Note: the PDK is modified. The flow below ran on IHP SG13G2 with a modified .lib file, in which the cells' delays, pin capacitances and power were randomly rescaled. The results are therefore not those of the original IHP SG13G2. The other PDK files (.lef, .gds, wire RC) are unchanged.

<file path="src/rtl/tape_encoder.sv">
// Purpose  : serial tape encoder; each DATA_W-bit frame becomes start(0) + data LSB-first + stop(1)
//            as alternating pos/neg pulses at two tone rates ('0' = HALF0, '1' = HALF1 half-cycles).
// Latency  : the first pulse (tape_output_pos) is driven on the clock right after the accepting transfer.
// Backpres.: data_ready is high only in IDLE and on the final stop-bit clock, so frames can chain without a gap.
// Ports    : clk_cpu/rst (sync, active-high); data_in/data_valid/data_ready handshake;
//            busy, tape_output_pos, tape_output_neg are registered outputs.
module tape_encoder #(
    parameter int DATA_W        = 8,
    parameter int HALF0         = 1198,
    parameter int HALF1         = 599,
    parameter int PULSE_LEN     = 299,
    parameter int LEADER_CYCLES = 256
) (
    input  logic              clk_cpu,
    input  logic              rst,
    input  logic [DATA_W-1:0] data_in,
    input  logic              data_valid,
    output logic              data_ready,
    output logic              busy,
    output logic              tape_output_pos,
    output logic              tape_output_neg
);

    localparam int CW     = $clog2(HALF0 + 1);
    localparam int LW_RAW = $clog2(LEADER_CYCLES + 1);
    // A leader-less build still needs a 1-bit counter to keep the declarations legal.
    localparam int LW     = (LW_RAW < 1) ? 1 : LW_RAW;
    localparam int BW     = (DATA_W > 1) ? $clog2(DATA_W) : 1;

    typedef enum logic [2:0] {
        S_IDLE,
        S_LEADER,
        S_START,
        S_DATA,
        S_STOP
    } state_t;

    state_t            r_state, w_state_nxt;
    logic [CW-1:0]     r_cnt, w_cnt_nxt;      // clocks elapsed in the current half-cycle
    logic [1:0]        r_half, w_half_nxt;    // half-cycle index within the current symbol
    logic [LW-1:0]     r_lead, w_lead_nxt;    // leader tone cycles completed
    logic [BW-1:0]     r_bit, w_bit_nxt;      // data bits completed
    logic [DATA_W-1:0] r_shift, w_shift_nxt;  // bit 0 is the bit on the wire during DATA
    logic              r_pos, r_neg, r_busy;
    logic              w_pos_nxt, w_neg_nxt;

    logic              w_tone1;
    logic [CW-1:0]     w_half_max;
    logic [1:0]        w_half_idx_max;
    logic              w_half_end;
    logic              w_sym_end;
    logic              w_last;
    logic              w_xfer;

    // Leader and stop are always '1' tone; START is always '0' tone.
    assign w_tone1 = (r_state == S_LEADER) || (r_state == S_STOP) ||
                     ((r_state == S_DATA) && r_shift[0]);
    assign w_half_max = w_tone1 ? CW'(HALF1 - 1) : CW'(HALF0 - 1);
    // A leader "symbol" is one tone cycle (2 halves); a data '1' is two tone cycles (4 halves).
    assign w_half_idx_max = ((r_state == S_LEADER) || !w_tone1) ? 2'd1 : 2'd3;
    assign w_half_end = (r_cnt == w_half_max);
    assign w_sym_end  = w_half_end && (r_half == w_half_idx_max);
    assign w_last     = (r_state == S_STOP) && w_sym_end;

    assign data_ready = !rst && ((r_state == S_IDLE) || w_last);
    assign w_xfer     = data_valid && data_ready;

    always_comb begin
        w_state_nxt = r_state;
        w_cnt_nxt   = r_cnt;
        w_half_nxt  = r_half;
        w_lead_nxt  = r_lead;
        w_bit_nxt   = r_bit;
        w_shift_nxt = r_shift;

        if (r_state == S_IDLE) begin
            if (w_xfer) begin
                w_state_nxt = (LEADER_CYCLES == 0) ? S_START : S_LEADER;
                w_shift_nxt = data_in;
                w_cnt_nxt   = '0;
                w_half_nxt  = '0;
                w_lead_nxt  = '0;
                w_bit_nxt   = '0;
            end
        end else if (!w_half_end) begin
            w_cnt_nxt = r_cnt + 1'b1;
        end else begin
            w_cnt_nxt = '0;
            if (!w_sym_end) begin
                w_half_nxt = r_half + 1'b1;
            end else begin
                w_half_nxt = '0;
                case (r_state)
                    S_LEADER: begin
                        if (r_lead == LW'(LEADER_CYCLES - 1)) begin
                            w_state_nxt = S_START;
                            w_lead_nxt  = '0;
                        end else begin
                            w_lead_nxt = r_lead + 1'b1;
                        end
                    end
                    S_START: begin
                        w_state_nxt = S_DATA;
                        w_bit_nxt   = '0;
                    end
                    S_DATA: begin
                        w_shift_nxt = r_shift >> 1;
                        if (r_bit == BW'(DATA_W - 1)) begin
                            w_state_nxt = S_STOP;
                            w_bit_nxt   = '0;
                        end else begin
                            w_bit_nxt = r_bit + 1'b1;
                        end
                    end
                    S_STOP: begin
                        // Back-to-back frames skip the leader.
                        if (w_xfer) begin
                            w_state_nxt = S_START;
                            w_shift_nxt = data_in;
                        end else begin
                            w_state_nxt = S_IDLE;
                            w_shift_nxt = '0;
                        end
                    end
                    default: w_state_nxt = S_IDLE;
                endcase
            end
        end
    end

    // Outputs are decoded from next-state values so the registered pulse lines up
    // with the counter position it belongs to.
    assign w_pos_nxt = (w_state_nxt != S_IDLE) && (w_cnt_nxt < CW'(PULSE_LEN)) && !w_half_nxt[0];
    assign w_neg_nxt = (w_state_nxt != S_IDLE) && (w_cnt_nxt < CW'(PULSE_LEN)) &&  w_half_nxt[0];

    always_ff @(posedge clk_cpu) begin
        if (rst) begin
            r_state <= S_IDLE;
            r_cnt   <= '0;
            r_half  <= '0;
            r_lead  <= '0;
            r_bit   <= '0;
            r_shift <= '0;
            r_pos   <= 1'b0;
            r_neg   <= 1'b0;
            r_busy  <= 1'b0;
        end else begin
            r_state <= w_state_nxt;
            r_cnt   <= w_cnt_nxt;
            r_half  <= w_half_nxt;
            r_lead  <= w_lead_nxt;
            r_bit   <= w_bit_nxt;
            r_shift <= w_shift_nxt;
            r_pos   <= w_pos_nxt;
            r_neg   <= w_neg_nxt;
            r_busy  <= (w_state_nxt != S_IDLE);
        end
    end

    assign busy            = r_busy;
    assign tape_output_pos = r_pos;
    assign tape_output_neg = r_neg;

endmodule

</file>
<file path="config.mk">
export PLATFORM = ihp-sg13g2
export DESIGN_NAME = tape_encoder
export DESIGN_NICKNAME = d
export VERILOG_FILES = /design/src/rtl/tape_encoder.sv
export SDC_FILE = /design/constraint.sdc
export NUM_CORES = 1
export LEC_CHECK = 0
export BUFFER_PORTS_ARGS = -buffer_cell sg13g2_buf_2
export CAP_MARGIN = 10
export CORE_UTILIZATION = 35
export CTS_BUF_LIST = sg13g2_buf_4 sg13g2_buf_8
export CTS_CLUSTER_DIAMETER = 50
export DETAILED_ROUTE_END_ITERATION = 7
export LIB_FILES = /design/modified/sg13g2_stdcell_typ_1p20V_25C.lib
export PLACE_DENSITY_LB_ADDON = 0.15
export SYNTH_ARGS = -nofsm -noshare
export SYNTH_HDL_FRONTEND = slang
export SYNTH_SLANG_ARGS = --single-unit
</file>
<file path="constraint.sdc">
create_clock -name clk_cpu -period 2.8 [get_ports clk_cpu]
set_clock_uncertainty 0.1 [all_clocks]
set_input_delay 0.56 -clock clk_cpu [delete_from_list [all_inputs] [get_ports clk_cpu]]
set_output_delay 0.56 -clock clk_cpu [all_outputs]
set_load 0.02 [all_outputs]
</file>
<file path="ihp-sg13g2_excerpts/config.mk">
# Excerpt of ihp-sg13g2/config.mk
# The design's config.mk overrides what is set with ?=.
export DONT_USE_CELLS += \
sg13g2_lgcp_1 \
sg13g2_sighold \
sg13g2_slgcp_1 \
sg13g2_dfrbp_2
export IO_PLACER_V ?= Metal2
export IO_PLACER_H ?= Metal3
export MIN_ROUTING_LAYER    ?= Metal2
export MAX_ROUTING_LAYER    ?= Metal5
</file>
<file path="ihp-sg13g2_excerpts/tech.lef">
# Excerpt of ihp-sg13g2/lef/sg13g2_tech.lef
LAYER Metal2
  TYPE ROUTING ;
  DIRECTION VERTICAL ;
  PITCH 0.48 ;
  WIDTH 0.20 ;
END Metal2
LAYER Metal3
  TYPE ROUTING ;
  DIRECTION HORIZONTAL ;
  PITCH 0.42 ;
  WIDTH 0.20 ;
END Metal3
LAYER Metal4
  TYPE ROUTING ;
  DIRECTION VERTICAL ;
  PITCH 0.48 ;
  WIDTH 0.20 ;
END Metal4
LAYER Metal5
  TYPE ROUTING ;
  DIRECTION HORIZONTAL ;
  PITCH 0.42 ;
  WIDTH 0.20 ;
END Metal5
# Excerpt of ihp-sg13g2/lef/sg13g2_stdcell.lef
SITE CoreSite
  CLASS CORE ;
  SIZE 0.48 BY 3.78 ;
END CoreSite
</file>
<file path="ihp-sg13g2_excerpts/setRC.tcl">
# Excerpt of ihp-sg13g2/setRC.tcl
# kohm/um and pF/um, for estimates until the routed wires are extracted.
set_layer_rc -layer Metal2 -resistance 2.53519E-03 -capacitance 1.69121E-04
set_layer_rc -layer Metal3 -resistance 1.54329E-03 -capacitance 1.82832E-04
set_layer_rc -layer Metal4 -resistance 6.31424E-04 -capacitance 1.66454E-04
set_layer_rc -layer Metal5 -resistance 6.84051E-04 -capacitance 8.57431E-05
set_wire_rc -signal -resistance 2.07259E-03 -capacitance 1.73072E-04
set_wire_rc -clock -resistance 2.48603E-03 -capacitance 1.44812E-04
</file>
<file path="ihp-sg13g2_excerpts/modified/cells.lib">
/* modified .lib (not the original values) */
/* An excerpt, not the whole library; the values are the modified ones that the flow read. Cells:
   for some kinds of gate, the type with the most total area after synthesis of the first run. Some
   cells of the worst setup path after synthesis of the first run are included. Some of that path's
   arcs have their delay table, with only the index points near the path's slews and loads. The
   other tables are samples, cut to their first index points. Other cells, attributes and tables are
   omitted. */
/* /design/modified/sg13g2_stdcell_typ_1p20V_25C.lib (modified) */
library (sg13g2_stdcell_typ_1p20V_25C) {
  delay_model : table_lookup;
  capacitive_load_unit (1,pf);
  leakage_power_unit : "1pW";
  time_unit : "1ns";
  voltage_unit : "1V";
  nom_voltage : 1.2;
  power_lut_template (POWER_7x7ds1) {
    variable_1 : input_transition_time;
    variable_2 : total_output_net_capacitance;
  }
  lu_table_template (TIMING_DELAY_7x7ds1) {
    variable_1 : input_net_transition;
    variable_2 : total_output_net_capacitance;
  }
  power_lut_template (passive_POWER_7x1ds1) {
    variable_1 : input_transition_time;
  }
  cell (sg13g2_a221oi_1) {
    area : 14.5152;
    cell_leakage_power : 153.12;
    pin (Y) {
      direction : "output";
      function : "!((A1*A2)+(B1*B2)+C1)";
      timing () {
        related_pin : "A1";
        timing_sense : negative_unate;
        timing_type : combinational;
        cell_rise (TIMING_DELAY_7x7ds1) {
          index_1 ("0.0186, 0.0966, 0.174");
          index_2 ("0.001, 0.0234, 0.039");
          values ( \
            "0.0704814, 0.202851, 0.293648", \
            "0.0891904, 0.222948, 0.313971", \
            "0.102175, 0.238097, 0.329313" \
          );
        }
      }
      internal_power () {
        related_pin : "C1";
        rise_power (POWER_7x7ds1) {
          index_1 ("0.0186, 0.0966");
          index_2 ("0.001, 0.0234, 0.039");
          values ( \
            "0.00356643, 0.00386545, 0.00386645", \
            "0.00342931, 0.00363675, 0.00366984" \
          );
        }
      }
    }
    pin (A1) {
      direction : "input";
      capacitance : 0.00255123;
    }
    pin (A2) {
      direction : "input";
      capacitance : 0.00258212;
    }
    pin (B1) {
      direction : "input";
      capacitance : 0.0025151;
    }
    pin (B2) {
      direction : "input";
      capacitance : 0.00259771;
    }
    pin (C1) {
      direction : "input";
      capacitance : 0.00245607;
    }
  }
  cell (sg13g2_and2_1) {
    area : 9.072;
    cell_leakage_power : 271.092;
    pin (X) {
      direction : "output";
      function : "(A*B)";
    }
    pin (A) {
      direction : "input";
      capacitance : 0.00211032;
    }
    pin (B) {
      direction : "input";
      capacitance : 0.00210498;
    }
  }
  cell (sg13g2_and3_1) {
    area : 12.7008;
    pin (X) {
      direction : "output";
      function : "(A*B*C)";
      timing () {
        related_pin : "A";
        timing_sense : positive_unate;
        timing_type : combinational;
        cell_rise (TIMING_DELAY_7x7ds1) {
          index_1 ("0.0186, 0.0966");
          index_2 ("0.001, 0.0234");
          values ( \
            "0.0665263, 0.122476", \
            "0.090058, 0.146385" \
          );
        }
      }
    }
    pin (A) {
      direction : "input";
      capacitance : 0.00210465;
    }
    pin (B) {
      direction : "input";
      capacitance : 0.00208696;
    }
    pin (C) {
      direction : "input";
      capacitance : 0.00209366;
    }
  }
  cell (sg13g2_buf_1) {
    area : 7.2576;
    pin (X) {
      direction : "output";
      function : "A";
      timing () {
        related_pin : "A";
        timing_sense : positive_unate;
        timing_type : combinational;
        cell_fall (TIMING_DELAY_7x7ds1) {
          index_1 ("0.0186, 0.0966, 0.174");
          index_2 ("0.001, 0.0234");
          values ( \
            "0.0558602, 0.114364", \
            "0.0906102, 0.150664", \
            "0.111746, 0.173272" \
          );
        }
      }
    }
    pin (A) {
      direction : "input";
      capacitance : 0.00151647;
    }
  }
  cell (sg13g2_buf_8) {
    area : 23.5872;
    cell_leakage_power : 962.839;
    pin (X) {
      direction : "output";
      function : "A";
    }
    pin (A) {
      direction : "input";
      capacitance : 0.00573907;
    }
  }
  cell (sg13g2_dfrbpq_1) {
    area : 48.9888;
    cell_leakage_power : 520.726;
    pin (Q) {
      direction : "output";
      function : "IQ";
      timing () {
        related_pin : "CLK";
        timing_sense : non_unate;
        timing_type : rising_edge;
        cell_rise (TIMING_DELAY_7x7ds1) {
          index_1 ("0.0186, 0.0966");
          index_2 ("0.001, 0.0234, 0.039");
          values ( \
            "0.148496, 0.210478, 0.251628", \
            "0.184189, 0.246717, 0.287977" \
          );
        }
      }
    }
    pin (CLK) {
      direction : "input";
      capacitance : 0.00235423;
      internal_power () {
        rise_power (passive_POWER_7x1ds1) {
          index_1 ("0.0186, 0.0966, 0.174");
          values ( \
            "0.0176749, 0.0170568, 0.017099" \
          );
        }
      }
    }
    pin (D) {
      direction : "input";
      capacitance : 0.00120668;
    }
    pin (RESET_B) {
      direction : "input";
      capacitance : 0.00432366;
    }
    ff (IQ,IQN) {
      clear : "RESET_B'";
      clocked_on : "CLK";
      next_state : "D";
    }
  }
  cell (sg13g2_inv_1) {
    area : 5.4432;
    cell_leakage_power : 100.175;
    pin (Y) {
      direction : "output";
      function : "!(A)";
      timing () {
        related_pin : "A";
        timing_sense : negative_unate;
        timing_type : combinational;
        cell_rise (TIMING_DELAY_7x7ds1) {
          index_1 ("0.0186, 0.0966");
          index_2 ("0.001, 0.0234, 0.039");
          values ( \
            "0.0180969, 0.0747093, 0.112761", \
            "0.0350534, 0.112094, 0.151661" \
          );
        }
      }
    }
    pin (A) {
      direction : "input";
      capacitance : 0.00203589;
    }
  }
  cell (sg13g2_mux2_1) {
    area : 18.144;
    cell_leakage_power : 302.997;
    pin (X) {
      direction : "output";
      function : "(!S*A0)+(S*A1)";
      timing () {
        related_pin : "A0";
        timing_sense : positive_unate;
        timing_type : combinational;
        cell_rise (TIMING_DELAY_7x7ds1) {
          index_1 ("0.0186, 0.0966");
          index_2 ("0.001, 0.0234, 0.039");
          values ( \
            "0.0660981, 0.125182, 0.16232", \
            "0.0958103, 0.155173, 0.192392" \
          );
        }
      }
    }
    pin (A0) {
      direction : "input";
      capacitance : 0.00225225;
    }
    pin (A1) {
      direction : "input";
      capacitance : 0.00233653;
    }
    pin (S) {
      direction : "input";
      capacitance : 0.00409075;
    }
  }
  cell (sg13g2_nand2_1) {
    area : 7.2576;
    cell_leakage_power : 129.181;
    pin (Y) {
      direction : "output";
      function : "!(A*B)";
      timing () {
        related_pin : "A";
        timing_sense : negative_unate;
        timing_type : combinational;
        cell_rise (TIMING_DELAY_7x7ds1) {
          index_1 ("0.0186, 0.0966");
          index_2 ("0.001, 0.0234");
          values ( \
            "0.020219, 0.0773057", \
            "0.038898, 0.115267" \
          );
        }
      }
    }
    pin (A) {
      direction : "input";
      capacitance : 0.00227988;
    }
    pin (B) {
      direction : "input";
      capacitance : 0.00235271;
    }
  }
  cell (sg13g2_nor2_1) {
    area : 7.2576;
    cell_leakage_power : 92.8743;
    pin (Y) {
      direction : "output";
      function : "!(A+B)";
      timing () {
        related_pin : "A";
        timing_sense : negative_unate;
        timing_type : combinational;
        cell_rise (TIMING_DELAY_7x7ds1) {
          index_1 ("0.0186, 0.0966");
          index_2 ("0.001, 0.0234, 0.039");
          values ( \
            "0.0239103, 0.0985627, 0.149737", \
            "0.037398, 0.116303, 0.167649" \
          );
        }
      }
    }
    pin (A) {
      direction : "input";
      capacitance : 0.00237173;
    }
    pin (B) {
      direction : "input";
      capacitance : 0.00227687;
    }
  }
  cell (sg13g2_o21ai_1) {
    area : 9.072;
    cell_leakage_power : 124.107;
    pin (Y) {
      direction : "output";
      function : "!((A1+A2)*B1)";
      timing () {
        related_pin : "A1";
        timing_sense : negative_unate;
        timing_type : combinational;
        cell_rise (TIMING_DELAY_7x7ds1) {
          index_1 ("0.0186, 0.0966");
          index_2 ("0.001, 0.0234, 0.039");
          values ( \
            "0.0534732, 0.178902, 0.264787", \
            "0.0762786, 0.204826, 0.290938" \
          );
        }
      }
      internal_power () {
        related_pin : "B1";
        rise_power (POWER_7x7ds1) {
          index_1 ("0.0186, 0.0966, 0.174");
          index_2 ("0.001, 0.0234");
          values ( \
            "0.0019678, 0.00256453", \
            "0.00178959, 0.00229028", \
            "0.00196188, 0.0021222" \
          );
        }
      }
    }
    pin (A1) {
      direction : "input";
      capacitance : 0.00300068;
    }
    pin (A2) {
      direction : "input";
      capacitance : 0.00297313;
    }
    pin (B1) {
      direction : "input";
      capacitance : 0.00285657;
    }
  }
  cell (sg13g2_or2_1) {
    area : 9.072;
    cell_leakage_power : 204.513;
    pin (X) {
      direction : "output";
      function : "(A+B)";
      timing () {
        related_pin : "A";
        timing_sense : positive_unate;
        timing_type : combinational;
        cell_rise (TIMING_DELAY_7x7ds1) {
          index_1 ("0.0186, 0.0966");
          index_2 ("0.001, 0.0234, 0.039");
          values ( \
            "0.0428387, 0.0929792, 0.125988", \
            "0.0710831, 0.121621, 0.154671" \
          );
        }
      }
    }
    pin (A) {
      direction : "input";
      capacitance : 0.00209844;
    }
    pin (B) {
      direction : "input";
      capacitance : 0.00195255;
    }
  }
  cell (sg13g2_tiehi) {
    area : 7.2576;
    cell_leakage_power : 83.0345;
    pin (L_HI) {
      direction : "output";
      function : "1";
    }
  }
  cell (sg13g2_xnor2_1) {
    area : 14.5152;
    cell_leakage_power : 309.68;
    pin (Y) {
      direction : "output";
      function : "!(A^B)";
      timing () {
        related_pin : "A";
        timing_sense : non_unate;
        timing_type : combinational;
        cell_rise (TIMING_DELAY_7x7ds1) {
          index_1 ("0.0186, 0.0966");
          index_2 ("0.001, 0.0234");
          values ( \
            "0.0402531, 0.137947", \
            "0.060634, 0.161751" \
          );
        }
      }
    }
    pin (A) {
      direction : "input";
      capacitance : 0.0053407;
    }
    pin (B) {
      direction : "input";
      capacitance : 0.00483389;
    }
  }
}
</file>
Results with the modified .lib:
* The excerpt's cells in the synthesized netlist of the first run
Cells by type:
- dfrbpq_1 | count 39, area 1910.6 um^2
- o21ai_1 | count 40, area 362.9 um^2
- a221oi_1 | count 18, area 261.3 um^2
- nor2_1 | count 33, area 239.5 um^2
- nand2_1 | count 28, area 203.2 um^2
- buf_8 | count 8, area 188.7 um^2
- buf_1 | count 17, area 123.4 um^2
- and2_1 | count 12, area 108.9 um^2
- inv_1 | count 10, area 54.4 um^2
- or2_1 | count 6, area 54.4 um^2
- and3_1 | count 3, area 38.1 um^2
- mux2_1 | count 2, area 36.3 um^2
- xnor2_1 | count 2, area 29.0 um^2
- tiehi | count 1, area 7.3 um^2
- other types (19) | count 130, area 1387.8 um^2
- total | count 349, area 5005.7 um^2

* Worst setup path after synthesis of the first run, arc by arc
OpenSTA, ideal clock, no wires.
Start of the path: kind input to output, input arrival 0.5600 ns
Arc by arc:
- buf_1 | timing arc A -> X, transitions fall -> fall, slew at the input 0.0000 ns, output load 0.0196 pF, arc delay 0.0960 ns, arrival at the output 0.6560 ns
- inv_1 | timing arc A -> Y, transitions fall -> rise, slew at the input 0.0728 ns, output load 0.0154 pF, arc delay 0.0756 ns, arrival at the output 0.7315 ns
- and3_1 | timing arc A -> X, transitions rise -> rise, slew at the input 0.0685 ns, output load 0.0200 pF, arc delay 0.1292 ns, arrival at the output 0.8608 ns
End of the path: data arrival time 0.8608 ns, data required time 2.1400 ns, slack 1.2792 ns

Results with the modified .lib:
==> impl_metrics.json, run 1 <==
{
  "grt_pass1_vias": 2665,
  "syn_inst": 349,
  "cts_setup_buffers": 0,
  "drt_iter0_markers": 167,
  "clock_power_share": 0.160,
  "die_h_um": 155,
  "cts_resized": 0,
  "cp-start-kind": "register",
  "ys_ff_latch": 39,
  "cts_tree": "built",
  "crit_type": "register to output port",
  "synth_xor_area_frac": 0.00580,
  "dp_hpwl_um": 7480,
  "p_comb_frac": 0.062,
  "avgSynthCellArea_um2": 14.3,
  "relSlewSlack": 0.872,
  "htreeDepth": 3,
  "worstPathArrival_ps": 1310,
  "num_rows": 31,
  "n_fill_cell": 929,
  "core-area_um2": 13900,
  "synth-compound-area-share": 0.195,
  "synthMuxAreaShare": 0.00725,
  "p_switching_w": 0.000182,
  "yosysUniqueCellTypes": 33,
  "clk_path_buf_depth": 2,
  "ys_warn_count": 1,
  "io_buffers": 14,
  "die_w_um": 155,
  "min_period_over_period": 0.703,
  "intPower_w": 0.00140,
  "max_cap_violations": 0,
  "setup_viol": 0,
  "cp_slowest_cell": "dfrbpq_1",
  "cts_buffers": 9,
  "grt_pass1_wl_um": 16100,
  "gr-total-overflow": 0,
  "cts_sinks": 39,
  "drive_gt1_frac": 0.0798,
  "p_leak_nw": 772,
  "areaGrowthSynthToFinish_pct": 6.34,
  "nets": 413,
  "synth-seq-area-share": 0.382,
  "synthTopCellsByArea": "dfrbpq_1 (38%), o21ai_1 (7.2%), a221oi_1 (5.2%)",
  "multiInputGateArea_um2": 2650,
  "clk_pin_slew_ps": 40,
  "clock.fmax_mhz": 508,
  "taps": 0,
  "synth_most_common_cell": "o21ai_1",
  "status": "completed",
  "finalCriticalPeriod_ps": 1970,
  "grt_usage": 0.0586,
  "critPathMaxFanout": 6,
  "synth-main-ff-cell": "dfrbpq_1",
  "power_density_nw_per_um2": 297,
  "start_util": 0.359,
  "route.detailed.drc": 0,
  "rsz0062_at_grt": "no",
  "yosys.area_share.simple": 0.322,
  "io_pins": 15,
  "dr_total_vias": 2558,
  "min_path_type": "register to register",
  "cp_data_required_time_ps": 2140,
  "dr.pass1.iters": 4,
  "grt_max_degree": 9,
  "gp_congestion": 0.459,
  "seq_power_share": 0.778,
  "ant_nets": 0,
  "drv_slew": 0,
  "placed_cell_area_um2": 5180,
  "diodes": 0,
  "final_core_util": 0.382,
  "r2r_slack_ps": 1170,
  "wl_per_cell_um": 23.9,
  "root_buffer": "buf_4",
  "synth_comb_area_leader": "simple AND/OR/NAND/NOR gates",
  "grt_antenna_before_repair": 0,
  "cp-end-kind": "output port",
  "drv_fanout": 0,
  "cp_cell_sequence": "nor2_1 -> buf_1 -> a22oi_1 -> or4_1 -> a21o_1 -> nand2_1 -> and3_1 -> buf_2",
  "synth.top_cell.area_share": 0.382,
  "die_area_um2": 23900,
  "seq_area_um2": 1910,
  "cts.hold.buffers_added": 0,
  "fin_setup_tns_ps": 0,
  "syn-cell-area_um2": 5010,
  "sw_frac_of_total": 0.115,
  "hold_viol_final": 0,
  "via_per_inst": 6.38,
  "fin_area_um2": 5320,
  "max_stage_delay_ps": 200,
  "yosys-top-cells-count": "o21ai_1 (40), dfrbpq_1 (39), nor2_1 (33), nand2_1 (28), a21oi_1 (26)",
  "clock_latency_ps": 240,
  "worst_pin_slew_ps": 322,
  "drt-total-wl_um": 9580,
  "yosys.area.top_type": "dfrbpq_1",
  "ir_worst_vdd_mv": 4.35
}
-- final timing paths --
kind / startpoint / to / cells past startpoint
worst max-delay path: r_state[1] / data_ready / 8
worst min-delay path: r_shift[2] / r_shift[2] / 2
worst max register to register: r_state[1] / r_shift[4] / 10
worst min register to register: r_shift[2] / r_shift[2] / 2
-- layout by cell type, fill, tap and decap left out, types with 11 or more instances in the layout --
master	netlist	layout
a221oi_1	18	18
buf_2	3	14
nor2_1	33	33
nor3_1	15	15
buf_1	17	21
nand2_1	28	28
nor2b_1	13	13
nand3_1	11	11
a21oi_1	26	26
tiehi	1	39
nand2b_1	12	12
and2_1	12	12
o21ai_1	40	40
dfrbpq_1	39	39
-- sequential cells by signal (all words and copies together) (netlist names) --
signal           cells
busy                 1
r_bit                3
r_cnt               11
r_half               2
r_lead               9
r_shift              8
r_state              3
tape_output_neg      1
tape_output_pos      1
-- per-stage QoR --
| step | hold WS, ps | setup slack [ps] | std cells | power, W |
|---|---|---|---|---|
| floorplan | 120 | 1280 | 387 | 0.00132 |
| global placement | 127 | 1130 | 391 | 0.00135 |
| detailed placement | 129 | 1090 | 391 | 0.00135 |
| CTS | 141 | 821 | 401 | 0.00160 |
| global route | 153 | 703 | 401 | 0.00163 |
| finish | 140 | 831 | 401 | 0.00158 |
-- per-layer routing --
metal,up-vias,part of all wire,wire length [µm],global-route usage
Metal5,-,0,0,0
Metal4,0,0.030,288,0
Metal3,48,0.44,4210,0.0914
Metal2,1177,0.53,5080,0.150
Metal1,1333,-,-,-
-- layout make-up --
class / instances / area share
Clock buffer: 10 / 0.0273
Timing Repair Buffer: 35 / 0.0525
Inverter: 10 / 0.0102
Tie cell: 39 / 0.0532
Sequential cell: 39 / 0.359
Multi-Input combinational cell: 268 / 0.498
-- cells by family after synthesis --
| family | count (synthesis) |
|---|---|
| simple gates | 170 |
| compound gates | 94 |
| buf+inv | 41 |
| flops | 39 |
| xor+xnor | 2 |
| mux | 2 |
| other cells | 1 |
-- critical path, delay by kind of cell, from the launching register on --
| kind | cells | cell delay (ps) |
|---|---|---|
| buffers and inverters | 2 | 250 |
| AO/OA/AOI/OAI | 2 | 220 |
| flip-flops | 1 | 200 |
| AND/OR/NAND/NOR | 4 | 410 |
-- power by group through the flow --
stage	Combinational, W	Clock, W	Sequential (W)
2_1_floorplan	0.0000743	0	0.00125
3_3_place_gp	0.0000978	0	0.00125
5_1_grt	0.000111	0.000293	0.00123
3_5_place_dp	0.0000979	0	0.00125
4_1_cts	0.0000984	0.000267	0.00123
6_report	0.0000981	0.000253	0.00123
Power figures use the tool's default switching activity.
==> inputs of run 2 (changes only) <==
ABC_AREA = 1   (was not set)
clock period = 1.75 ns   (was 2.8 ns; I/O delays follow)
Results with the modified .lib:
==> impl_metrics.json, run 2 <==
{
  "status": "completed",
  "cts_resized": 0,
  "min_period_over_period": 0.824,
  "grt_max_degree": 9,
  "rsz0062_at_grt": "no",
  "crit_type": "register to register",
  "grt_usage": 0.0500,
  "ir_worst_vdd_mv": 5.51,
  "critPathMaxFanout": 8,
  "synth-main-ff-cell": "dfrbpq_1",
  "final_cell_mix": "nor2_1 (98), inv_1 (48), dfrbpq_1 (39), tiehi (39), a21oi_1 (37)",
  "dr_total_vias": 2094,
  "clock.fmax_mhz": 694,
  "synth_most_common_cell": "nor2_1",
  "io_pins": 15,
  "taps": 0,
  "drv_fanout": 0,
  "drv_slew": 0,
  "clk_pin_slew_ps": 40,
  "ant_nets": 0,
  "power_w": 0.00252,
  "clk_path_buf_depth": 2,
  "drive_gt1_frac": 0.107,
  "worst_pin_slew_ps": 178,
  "top_register": "r_cnt",
  "avgSynthCellArea_um2": 12.9,
  "multiInputGateArea_um2": 2060,
  "htreeDepth": 3,
  "grt_pass1_wl_um": 12200,
  "ys_ff_latch": 39,
  "nets": 415,
  "n_fill_cell": 812,
  "syn_inst": 339,
  "die_area_um2": 21500,
  "num_rows": 29,
  "yosys.area_share.simple": 0.348,
  "areaGrowthSynthToFinish_pct": 12.2,
  "max_stage_delay_ps": 240,
  "largest_reg_flops": 11,
  "gp_congestion": 0.446,
  "cp_slowest_cell": "dfrbpq_1",
  "max_cap_violations": 0,
  "grt_antenna_before_repair": 0,
  "metal4_length_um": 177,
  "cts_buffers": 9,
  "start_util": 0.358,
  "synth-seq-area-share": 0.437,
  "grt_pass1_vias": 2146,
  "synthMuxAreaShare": 0,
  "relSlewSlack": 0.929,
  "dp_hpwl_um": 5590,
  "p_leak_nw": 646,
  "cts_sinks": 39,
  "worstPathArrival_ps": 1460,
  "drt-total-wl_um": 7170,
  "fin_setup_tns_ps": 0,
  "wl_per_cell_um": 17.8,
  "wl_metal3_um": 3130,
  "gr-total-overflow": 0,
  "die_h_um": 147,
  "syn-cell-area_um2": 4370,
  "yosysUniqueCellTypes": 28,
  "hold_viol_final": 0,
  "synth_comb_area_leader": "simple AND/OR/NAND/NOR gates",
  "synth_xor_area_frac": 0.00996,
  "wl_metal2_um": 3860,
  "root_buffer": "buf_4",
  "min_path_type": "register to register",
  "cts_setup_buffers": 0,
  "final_common_cell": "nor2_1",
  "yosys-top-cells-count": "nor2_1 (98), inv_1 (48), dfrbpq_1 (39), a21oi_1 (37), nor3_1 (33)",
  "cp-start-kind": "register",
  "yosys.area.top_type": "dfrbpq_1",
  "synth-compound-area-share": 0.112,
  "ys_warn_count": 1,
  "route.detailed.drc": 0,
  "cp-end-kind": "register",
  "power_density_nw_per_um2": 514,
  "cp_data_required_time_ps": 1760,
  "cts.hold.buffers_added": 0,
  "diodes": 0,
  "clock_latency_ps": 230,
  "setup_viol": 0,
  "finalCriticalPeriod_ps": 1440,
  "die_w_um": 147,
  "drt_iter0_markers": 152,
  "cts_tree": "built",
  "cp_cell_sequence": "nor2_1 -> nor2_1 -> nor2_1 -> nor2_2 -> nor3_1 -> nor2b_1 -> nand2_2 -> nor2b_2 -> nor2b_2 -> nor4_2 -> nor2b_2 -> a21oi_1 -> nor3_2 -> inv_4 -> buf_1 -> a21oi_1 -> inv_1 -> a21oi_1",
  "synth.top_cell.area_share": 0.437,
  "dr.pass1.iters": 4,
  "via_per_inst": 5.20,
  "core-area_um2": 12200,
  "top_regs": "r_cnt (11), r_lead (9), r_shift (8)",
  "synthTopCellsByArea": "dfrbpq_1 (44%), nor2_1 (16%), a21oi_1 (7.7%)",
  "io_buffers": 14,
  "seq_area_um2": 1910
}
==> run 2: kinds of logic (layout without fill, tap and decap cells) <==
logic type	after synthesis	in the layout
flops	39	39
other cells	1	39
simple gates	182	182
buf+inv	62	88
xor+xnor	3	3
compound gates	52	52
==> run 2: worst max-delay path, delay by kind of cell, from the launching register on <==
family	cells	cell delay, ps
buffers and inverters	3	200
AND/OR/NAND/NOR	12	700
AO/OA/AOI/OAI	3	110
flip-flops	1	240
==> run 2: final cells by class <==
type / count / share of cell area
tie: 39 / 0.0577
inverter: 54 / 0.0636
sequential: 39 / 0.389
multi-input combinational: 237 / 0.419
timing repair buffer: 24 / 0.0407
clock buffer: 10 / 0.0296
==> run 2: path summary, 6_finish.rpt <==
| kind | start | endpoint | slack [ps] | cells after the start |
|---|---|---|---|---|
| setup / recovery | r_state[1] | r_lead[3] | 310 | 18 |
| hold reg to reg | r_lead[7] | r_lead[7] | 130 | 2 |
| setup reg to reg | r_state[1] | r_lead[3] | 310 | 18 |
| hold / removal | r_lead[7] | r_lead[7] | 130 | 2 |
==> run 2: routing by layer <==
layer / share of wire / global-route usage / vias to the layer above
Metal1: - / - / 1201
Metal2: 0.54 / 0.122 / 866
Metal3: 0.44 / 0.0824 / 27
Metal4: 0.025 / 0.000215 / 0
Metal5: 0 / 0 / -
==> run 2: through the flow <==
stage	hold slack (ps)	worst slack (ps)	instances	util	cell area, µm²
floorplan	117	621	377	-	4650
detailed placement	126	318	393	0.390	4760
global placement	131	368	393	0.390	4760
CTS	137	294	403	0.402	4910
finish	135	308	403	0.402	4910
global route	139	151	403	0.402	4910
==> run 2: power breakdown <==
| group | switching (W) | internal, W | total (W) |
|---|---|---|---|
| clock network | 0.000185 | 0.000217 | 0.000402 |
| logic | 0.0000842 | 0.0000497 | 0.000134 |
| registers | 0.00000726 | 0.00198 | 0.00199 |
| total | 0.000276 | 0.00224 | 0.00252 |
